**src/rtl/pe_row_sequencer.sv**
```systemverilog
// Sequences one row pass of a PE row: streams ifmap/filter operands out, captures
// the returned partial sums, then drains them through a valid/ready result port.
module pe_row_sequencer #(
  parameter int WIDTH   = 16,
  parameter int K       = 3,
  parameter int N_OUT   = 14,
  parameter int CAP_OFS = 4,
  localparam int N_IN   = N_OUT + K - 1,
  localparam int AW     = $clog2(N_IN)
) (
  input  logic               clk,
  input  logic               rstn,
  input  logic               start,
  output logic               busy,
  output logic               done,
  input  logic               ld_valid,
  input  logic               ld_sel,
  input  logic [AW-1:0]      ld_addr,
  input  logic [WIDTH-1:0]   ld_data,
  output logic               ld_ready,
  output logic               pe_en,
  output logic [WIDTH-1:0]   pe_f,
  output logic [WIDTH-1:0]   pe_r,
  input  logic [2*WIDTH-1:0] pe_psum,
  output logic               o_valid,
  input  logic               o_ready,
  output logic [2*WIDTH-1:0] o_data,
  output logic [AW-1:0]      o_idx,
  output logic               o_last
);

  localparam int CW = $clog2(CAP_OFS + N_OUT);
  localparam int KW = (K > 1) ? $clog2(K) : 1;
  localparam int RW = (N_OUT > 1) ? $clog2(N_OUT) : 1;
  localparam logic [CW-1:0] CNT_LAST = CW'(CAP_OFS + N_OUT - 1);

  // Handshakes: a load transfers on ld_valid && ld_ready; a result transfers on
  // o_valid && o_ready, and o_data/o_idx/o_last hold steady until that happens.
  typedef enum logic [1:0] {IDLE, RUN, DRAIN} state_t;

  state_t              state, state_nxt;
  logic [CW-1:0]       cnt;
  logic [KW-1:0]       tap;
  logic [AW-1:0]       idx;
  logic [RW-1:0]       cap_j;
  logic                cap_en;
  logic [WIDTH-1:0]    fbuf [K];
  logic [WIDTH-1:0]    ibuf [N_IN];
  logic [2*WIDTH-1:0]  rbuf [N_OUT];

  assign cap_j  = RW'(cnt - CW'(CAP_OFS));
  assign cap_en = (state == RUN) && (cnt >= CW'(CAP_OFS)) && (cnt <= CNT_LAST);

  always_comb begin
    state_nxt = state;
    case (state)
      IDLE:    if (start) state_nxt = RUN;
      RUN:     if (cnt == CNT_LAST) state_nxt = DRAIN;
      DRAIN:   if (o_ready && o_last) state_nxt = IDLE;
      default: state_nxt = IDLE;
    endcase
  end

  always_comb begin
    busy     = (state != IDLE);
    ld_ready = (state == IDLE);
    pe_en    = (state == RUN) && (cnt == '0);
    pe_f     = '0;
    pe_r     = '0;
    o_valid  = 1'b0;
    o_data   = '0;
    o_idx    = '0;
    o_last   = 1'b0;
    if (state == RUN && cnt < CW'(N_IN)) begin
      pe_f = ibuf[cnt[AW-1:0]];
      pe_r = fbuf[tap];
    end
    if (state == DRAIN) begin
      o_valid = 1'b1;
      o_data  = rbuf[idx[RW-1:0]];
      o_idx   = idx;
      o_last  = (idx == AW'(N_OUT - 1));
    end
  end

  always_ff @(posedge clk or negedge rstn) begin
    if (!rstn) begin
      state <= IDLE;
      cnt   <= '0;
      tap   <= '0;
      idx   <= '0;
      done  <= 1'b0;
      for (int i = 0; i < K; i++)     fbuf[i] <= '0;
      for (int i = 0; i < N_IN; i++)  ibuf[i] <= '0;
      for (int i = 0; i < N_OUT; i++) rbuf[i] <= '0;
    end else begin
      state <= state_nxt;
      done  <= (state == DRAIN) && o_ready && o_last;

      // tap tracks cnt mod K without a divider
      if (state == RUN && state_nxt == RUN) begin
        cnt <= cnt + 1'b1;
        tap <= (tap == KW'(K - 1)) ? '0 : tap + 1'b1;
      end else begin
        cnt <= '0;
        tap <= '0;
      end

      if (state == DRAIN) begin
        if (o_ready) idx <= o_last ? '0 : idx + 1'b1;
      end else begin
        idx <= '0;
      end

      if (cap_en) rbuf[cap_j] <= pe_psum;

      // Out-of-range addresses still complete the handshake but write nothing.
      if (ld_valid && state == IDLE) begin
        if (!ld_sel && ld_addr < AW'(K)) fbuf[ld_addr[KW-1:0]] <= ld_data;
        if (ld_sel && 32'(ld_addr) < N_IN) ibuf[ld_addr] <= ld_data;
      end
    end
  end

endmodule

```
**config.mk**
```make
export PLATFORM = asap7
export DESIGN_NAME = pe_row_sequencer
export DESIGN_NICKNAME = d
export VERILOG_FILES = /design/src/rtl/pe_row_sequencer.sv
export SDC_FILE = /design/constraint.sdc
export NUM_CORES = 1
export LEC_CHECK = 0
export BUFFER_PORTS_ARGS = -buffer_cell BUFx4_ASAP7_75t_R
export CAP_MARGIN = 20
export CORE_MARGIN = 1
export CORE_UTILIZATION = 55
export CORNER = BC
export CTS_CLUSTER_SIZE = 30
export DETAILED_ROUTE_END_ITERATION = 16
export PLACE_DENSITY = 0.84
export SYNTH_ARGS = -nofsm -noshare
export SYNTH_HDL_FRONTEND = slang
export SYNTH_SLANG_ARGS = --single-unit
```
**constraint.sdc**
```tcl
# times in ps, capacitances in fF
create_clock -name clk -period 270 [get_ports clk]
set_input_delay 13.5 -clock clk [delete_from_list [all_inputs] [get_ports clk]]
set_output_delay 13.5 -clock clk [all_outputs]
set_load 0.5 [all_outputs]
```
# Word level (Yosys, flattened, before mapping)
# Cells that the tools add are included.
# word_totals
regBits	766
in_bits	58
out_inout_bits	74
elab_cells	121
# op_classes
addsub	4
n_lt_le_gt_ge	13
eq_ne	7
n_mux	34
bitwise_logic	6
n_reduce_logical	19
# op_table
operator	n
448-bit bitwise mux	1
256-bit bitwise mux	1
32-bit binary-select mux with 4-bit select	1
32-bit demux with 4-bit select	1
16-bit 2-to-1 mux	8
32-bit 2-to-1 mux	4
16-bit binary-select mux with 4-bit select	1
16-bit demux with 4-bit select	1
48-bit bitwise mux	1
16-bit binary-select mux with 2-bit select	1
16-bit demux with 2-bit select	1
5-bit greater-or-equal comparator, second input constant	4
4-bit inverter with 5-bit output	4
4-bit 2-to-1 mux	4
1-bit logical AND	13
5-bit by 1-bit < comparator with 1-bit output, second input constant	2
2-bit 2-to-1 mux	5
3-bit greater-or-equal comparator, second input constant	2
2-bit inverter with 3-bit output	2
2-bit one-hot mux with 3 select lines	1
5-bit by 1-bit adder with 5-bit output, second input constant	1
5-bit == test, second input constant	1
5-bit by 3-bit greater-or-equal comparator with 1-bit output, second input constant	1
5-bit <= comparator, second input constant	1
17 further kinds	21

# Longest topological paths before layout
# Gate-level depths: netlist of run 1.
# depth
depth_word	8
depth_mapped	9
ltp_nobuf	5

# Worst setup path after synthesis of run 1
# Ideal clock, no wire load.
# synth_path
kind	flip-flop to flip-flop
start	reg state[0]
end	reg ibuf[251] (netlist bit)
setup_time_ps	14.7
t_arrival_ps	185.5
setup_slack_ps	69.8
stages_incl_launch_ff	9
period_less_slack_ps	200.2
cell_sequence	DFFASRHQNx1 > BUFx6f > NAND2x2 > OR5x1 > OR2x2 > BUFx3 > BUFx4f > NAND2x1 > OA21x2
# synth_between
elab_chain_cells	3
# synth_lines
element	line_no	rtl
start, declared	41	state_t state, state_nxt;
start signal, assigned	97	state <= state_nxt;
2-bit zero test	118	if (ld_valid && state == IDLE) begin
1-bit logical AND	118	
2-bit AND reduction (no line)	-	
end signal, assigned by index	120	if (ld_sel && 32'(ld_addr) < N_IN) ibuf[ld_addr] <= ld_data;
end, declared	48	logic [WIDTH-1:0] ibuf [N_IN];
# No other way between the ends.
# A chain may end at the register's enable or synchronous reset.

# Worst setup path after layout of run 1
# layout_path
start	reg idx[0]
end	out o_data[9]
# layout_between
elab_chain_cells	5
# layout_lines
element	line_no	rtl
start, declared	44	logic [AW-1:0] idx;
start signal, assigned	110	if (o_ready) idx <= o_last ? '0 : idx + 1'b1;
4-bit inverter with 5-bit output (not written as such)	80	o_data = rbuf[idx[RW-1:0]];
32-bit binary-select mux with 4-bit select	80	
32-bit 2-to-1 mux (not written as such) (2 in series)	80	
32-bit 2-to-1 mux	78	if (state == DRAIN) begin
end, declared	27	output logic [2*WIDTH-1:0] o_data,
# No other way between the ends. The select of a mux whose other input is x is not followed.

==> summary.md, run 1 <==
| Metric | Value |
|---|---|
| DIE WIDTH | 34.4 µm |
| Area delta synth->final | 16.5% |
| Final Max Slew Viols | 74 |
| Worst Max-Slew Pin Slew | a little over 400 ps |
| M4 routed WL | 2280 µm |
| WL M2 | 4100 µm |
| Dpl hpwl | roughly 8500 µm |
| Crit path max fanout | 12 |
| Flops & latches, synth | 766 |
| Top post-synthesis cells by count | AO21x1, DFFASRHQNx1, NOR2x1, NAND2x1, BUFx2 |
| Ranking of synthesized cells by area | DFFASRHQNx1, AO21x1, NOR2x1 |
| Post-synth ARST share | 1.00 |
| Crit-path max cell delay | ~50 ps |
| DP Cell Count | just under 5,000 |
| Largest net degree at the start of global routing | 133 |
| FMAX | about 3.2 GHz |
| Hold Crit Class | in2async |
| Layout Cells excl Fill | 5,269 |
| Max Cap Viol | 0 |
| Vias in the first global route | 36,700 |
| Routed vias | 42,200 |
| Design Power | 18.2 mW |
| Share of cells above drive strength 1 | 0.254 |
| Total CTS buffers | 40 |
| Worst Path Arrival | ~300 ps |
| CTS tree | built |
| M3 routed WL | 7550 µm |
| Antenna Cells | 0 |
| Post-Syn Instances | 3,937 |
| Die ar. | 0.00118 mm² |
| CORE AREA | 0.00104 mm² |
| TritonCTS Sinks | 766 |
| CP cell instances | BUFx10 -> BUFx6f -> BUFx8 -> OR2x2 -> OAI21x1 -> AO221x1 -> AO32x1 -> BUFx4 |
| Via-to-Cell Ratio | 8.01 |
| Final worst path period share | 1.15 |
| Post-Route WL | roughly 14,000 µm |
| Slew margin rel. | -0.257 |
| PD cells | 27,100 mW/mm² |
| YS warnings | 1 |
| DP Area | 617 µm² |
| Hold WS | 0.616 ps |
| CP bufs+invs | 4 |
| CP Launch Type | flip-flop |
| Final nets | 4,999 |
| Detailed-router iteration count before antenna repair | 4 |
| CP Capture Type | output pin |
| Ports | 132 |
| Worst Skew | about 8.5 ps |
| Final hold violation count | 0 |
| Residual DRC | 0 |
| CTS clk-pin slew, worst paths | 20 ps |
| Min Clock Period, post-route | around 310 ps |
| Post-synthesis instance area | 576 µm² |
| Critical Path RT | 257 ps |
| Yosys top cell by area | DFFASRHQNx1 |
| Starting Density | 0.555 |
| Seq/Total Area, Yosys | 0.504 |
| Latest clock arrival within the worst-skew pair | approximately 80 ps |
| Pre-CTS WS | 18.2 ps |
| Most common cell in the netlist | AO21x1 |
| Routed len/inst | 2.72 µm |
| GRT Total Usage | 0.140 |
| Final Util | 0.646 |
| CTS HTree Levels | 2 |
| Failing checks | max-slew violations, negative setup slack |
| Remaining Overflow, GRT | 0 |
| Syn Area/Cell | approximately 0.15 µm² |
| Final setup viols | 48 |
| CP delay by family, top | buffers and inverters |
| CTS root buffer | BUFx8 |
| Final Instance Area | 671 µm² |
| Yosys top cell area share | 0.504 |
| Max clock buf depth | 3 |
| Row count | between 100 and 150 |
| Top layer in use | M7 |
| Synth cell types | 40 |
| Critical Setup Path Class | reg2out |
| PnR worst setup slack | -39.9 ps |
| Leak | between 300 and 400 nW |
| Max VDD drop | 14.0 mV |
| Status | finished, violations left |
| # port buffers | roughly 130 |
| Main synth FF type | DFFASRHQNx1 |
| GPL Wtd Cong | 0.575 |
| Total negative slack | -1578 ps |
| Die Span Y | between 30 and 40 µm |
| Unrepaired setup endpoints after global routing | true |
| Worst path slowest cell | DFFASRHQNx1 |
| First-pass GRT wire length | 21,200 µm |
| 1st-iter DRT viols | 1,345 |
| Routed Antenna Nets | 0 |
## per-layer routing
metal	global-route usage	vias up
M1	-	14400
M2	0.323	23500
M3	0.308	4079
M4	0.0274	308
M5	0.0259	7
M6	0	4
M7	0	-
## cell families (layout without fill, tap and decap cells)
group                  after synthesis  count (layout)  synth area share
AO/OA/AOI/OAI                     1369            1369             0.235
XOR/XNOR                             1               1          0.000278
flip-flops                         766             766             0.504
other                                1             766         0.0000760
buffers and inverters              575             843            0.0691
AND/OR/NAND/NOR                   1225            1226             0.191
## where the power goes
group | internal [mW] | total [mW] | switching [mW]
combinational | 4.45 | 7.85 | 3.40
sequential | 5.95 | 7.11 | 1.16
clock | 1.69 | 3.23 | 1.54
total | 12.1 | 18.2 | 6.10
## state kept, by name, summed over array words and instances (netlist names)
register  flops
state         2
done          1
tap           2
rbuf        448
fbuf         48
cnt           5
idx           4
ibuf        256
## worst reg2reg max path: cells and delay by family, from the launching register on
family | cells | stage delay (ps)
buffers and inverters | 3 | 68
flip-flops | 1 | 50
AND/OR/NAND/NOR | 4 | 120
AO/OA/AOI/OAI | 1 | 18
## timing repair
action	in CTS	in global routing
pin swaps	41	62
resized for setup	139	81
endpoints found under the setup margin	69	106
gates cloned	29	18
endpoints found under the hold margin	1247	8
setup buffers	31	12
hold buffers	217	1
## path summary, 6_finish.rpt
check,from,end,slack [ps],depth (start not counted)
worst min-delay path,rstn,ibuf[199]$_DFFE_PN0P_,0.6,6
worst max-delay path,idx[0]$_DFFE_PN0P_,o_data[9],-40,8
worst min register to register,ibuf[169]$_DFFE_PN0P_,ibuf[169]$_DFFE_PN0P_,48,2
worst max register to register,state[0]$_DFF_PN0_,ibuf[52]$_DFFE_PN0P_,6,8
max in group asynchronous,rstn,ibuf[30]$_DFFE_PN0P_,92,8
min in group clk,pe_psum[3],rbuf[67]$_DFFE_PN0P_,5,5
## area by class of cell
cell class,instances,area (µm²)
clock buffer,60,16.0
clock inverter,12,1.30
fill,4660,367
inverter,209,9.43
multi-input combinational,2596,249
sequential,766,290
tap,298,8.69
tie,766,33.5
timing repair buffer,559,62.2
timing repair inverter,3,0.292
## placed cells by master, fill, tap and decap left out, types with 8 or more instances in the layout
master       count
AND3x1          32
AO32x1          32
BUFx2          223
OA211x2        187
AO21x1         813
OR2x2           45
TIEHIx1        766
BUFx10           8
NOR2x1         629
INVx3            9
OR3x1           15
AND2x4          26
BUFx6f          59
BUFx12f         31
BUFx3           73
BUFx12          12
NAND2x1        255
BUFx16f         46
NOR3x1          16
AOI22x1         30
NAND2x2         22
INVx1          202
OR4x1           17
AO221x1         37
AOI21x1         18
BUFx4f          52
BUFx4          100
BUFx8           10
AND2x2         136
OA21x2         175
DFFASRHQNx1    766
OAI21x1         72
Power figures use the tool's default switching activity.
==> run 2: changes to the inputs <==
--- a/config.mk
+++ b/config.mk
@@ -7,6 +7,7 @@
 export LEC_CHECK = 0
 export BUFFER_PORTS_ARGS = -buffer_cell BUFx4_ASAP7_75t_R
 export CAP_MARGIN = 20
+export CORE_ASPECT_RATIO = 0.75
 export CORE_MARGIN = 1
 export CORE_UTILIZATION = 55
 export CORNER = BC
==> run 2 against run 1 <==
Net effect:
- the flow finishes with violations (negative setup slack)
- critical path depth unchanged
- maximum frequency shrank 0.27%
- register-to-register slack barely moved
- critical path type unchanged
- critical endpoint is now o_data[10]
- largest power group unchanged
==> summary.md, run 2 (synthesized netlist as in run 1, its figures left out) <==
| Metric | Value |
|---|---|
| Status | finished, violations left |
| Failing checks | negative setup slack |
| Detailed-router iteration count before antenna repair | 5 |
| Leak | around 360 nW |
| Total CTS buffers | 38 |
| Hold Path Stages | 4 |
| Worst Path Arrival | between 200 and 300 ps |
| CP Capture Type | output pin |
| Most frequent cells in the layout | AO21x1, DFFASRHQNx1, TIEHIx1 |
| Hold Crit Class | in2reg |
| Remaining Overflow, GRT | 0 |
| PD cells | 26,900 mW/mm² |
| CP Launch Type | flip-flop |
| CP startpoint | idx[0]$_DFFE_PN0P_ |
| Ports | ~130 |
| Max Cap Viol | 0 |
| Dpl hpwl | 8560 µm |
| Critical Path RT | 257 ps |
| PnR worst setup slack | -40.8 ps |
| DP Cell Count | 4,897 |
| Crit path max fanout | 20 |
| CTS HTree Levels | 2 |
| Max clock buf depth | 3 |
| Routed len/inst | around 2.7 µm |
| Design Power | around 18 mW |
| Row count | 103 |
| CORE AREA | 0.00104 mm² |
| Unrepaired setup endpoints after global routing | true |
| Final worst path period share | 1.15 |
| Share of cells above drive strength 1 | 0.253 |
| Antenna Cells | 0 |
| Routed vias | roughly 42,000 |
| Min Clock Period, post-route | 311 ps |
| Post-Route WL | approximately 14,000 µm |
| Reg2Reg Depth | 9 |
| Registers with the most flip-flops | rbuf x448, ibuf x256, fbuf x48 |
| M4 routed WL | 2750 µm |
| FMAX | between 3 and 4 GHz |
| Layout Cells excl Fill | 5,231 |
| GPL Wtd Cong | 0.588 |
| Max VDD drop | 10.7 mV |
| Critical Setup Path Class | reg2out |
| Final hold violation count | 0 |
| Area delta synth->final | 15.7% |
| DIE WIDTH | 39.4 µm |
| Largest net degree at the start of global routing | 91 |
| Vias in the first global route | 36,400 |
| Total negative slack | -1473 ps |
| Worst Skew | 8.94 ps |
| Final Max Slew Viols | 0 |
| CTS clk-pin slew, worst paths | 18 ps |
| CTS tree | built |
| Routed Antenna Nets | 0 |
| Starting Density | 0.555 |
| Final nets | between 5,000 and 6,000 |
| WL M2 | 4390 µm |
| M3 routed WL | 6490 µm |
| Largest register FFs | 448 |
| GRT Total Usage | 0.137 |
| Pre-CTS WS | 18.8 ps |
| Min-delay src | ld_data[0] |
| Slew margin rel. | 0.437 |
| Final setup viols | 49 |
| Most common cell after layout, fill and taps aside | AO21x1 |
| Worst Max-Slew Pin Slew | 180 ps |
| Residual DRC | 0 |
| First-pass GRT wire length | 20,800 µm |
| Die Span Y | between 30 and 40 µm |
| CTS root buffer | BUFx8 |
| 1st-iter DRT viols | 1,393 |
| Die ar. | around 0.0012 mm² |
| Latest clock arrival within the worst-skew pair | just under 80 ps |
| TritonCTS Sinks | 766 |
| Via-to-Cell Ratio | 8.00 |
| # port buffers | 131 |
| Top reg by flops | rbuf |
| Filler Cell Count | 4,874 |
| Reg2Reg Launch Point | cnt[0]$_DFF_PN0_ |
==> run 2: cell count changes in the layout (fill, tap and decap cells not counted), sizes merged <==
| cell | change |
|---|---|
| AND2 | +1 |
| AND3 | -1 |
| BUF | +1 |
| NOR2 | +1 |
==> run 2: layout make-up <==
cell class / instances / area, µm² / share of cell area
Sequential cell: 766 / 290 / 0.436
Multi-Input combinational cell: 2597 / 248 / 0.373
Timing Repair Buffer: 568 / 61.7 / 0.0926
Tie cell: 766 / 33.5 / 0.0503
Clock buffer: 52 / 13.8 / 0.0207
Inverter: 209 / 9.49 / 0.0142
Tap cell: 258 / 7.52 / 0.0113
Clock inverter: 13 / 1.41 / 0.00212
Timing Repair inverter: 2 / 0.204 / 0.000306
==> run 2: power by group <==
group / leakage, nW / internal, mW / switching [mW]
Combinational: 260 / 4.46 / 3.38
Clock: 14.6 / 1.47 / 1.51
Sequential: 88.5 / 5.94 / 1.16
==> run 2: worst max-delay path, stage by stage, from the launching register on <==
cell and delay [ps]:
DFFASRHQNx1 51, BUFx10 26, INVx11 13, BUFx12f 20
BUFx6f 17, OAI21x1 7, AO221x1 20, AO32x1 28
BUFx4 22
==> run 2: path summary, 6_finish.rpt <==
check	end	slack (ps)
max	o_data[10]	-41
min	fbuf[0]$_DFFE_PN0P_	4
max reg2reg	rbuf[357]$_DFFE_PN0P_	7
min reg2reg	ibuf[230]$_DFFE_PN0P_	48
max in group asynchronous	rbuf[277]$_DFFE_PN0P_	160
min in group asynchronous	rbuf[44]$_DFFE_PN0P_	9
==> run 2: repair_timing <==
action / 4_1_cts / 5_1_grt
setup buffers: 16 / 12
setup endpoints to repair: 51 / 51
gates cloned: 16 / 14
hold buffers: 212 / 0
pin swaps: 21 / 47
endpoints found under the hold margin: 1101 / 0
==> run 2: through the flow <==
step                      area, µm²  hold WS [ps]  utilization
after floorplan                 609         -3.40            -
after global placement          620          23.0        0.597
after detailed placement        620          24.4        0.597
after CTS                       660         0.191        0.636
after global routing            666         0.562        0.642
final                           666          3.54        0.642
==> run 2: per-layer routing <==
layer / GRT usage / share of wire
M2: 0.356 / 0.32
M5: 0.0169 / 0.019
M3: 0.263 / 0.47
M6: 0 / 0.00022
M7: 0 / 0
M4: 0.0393 / 0.20
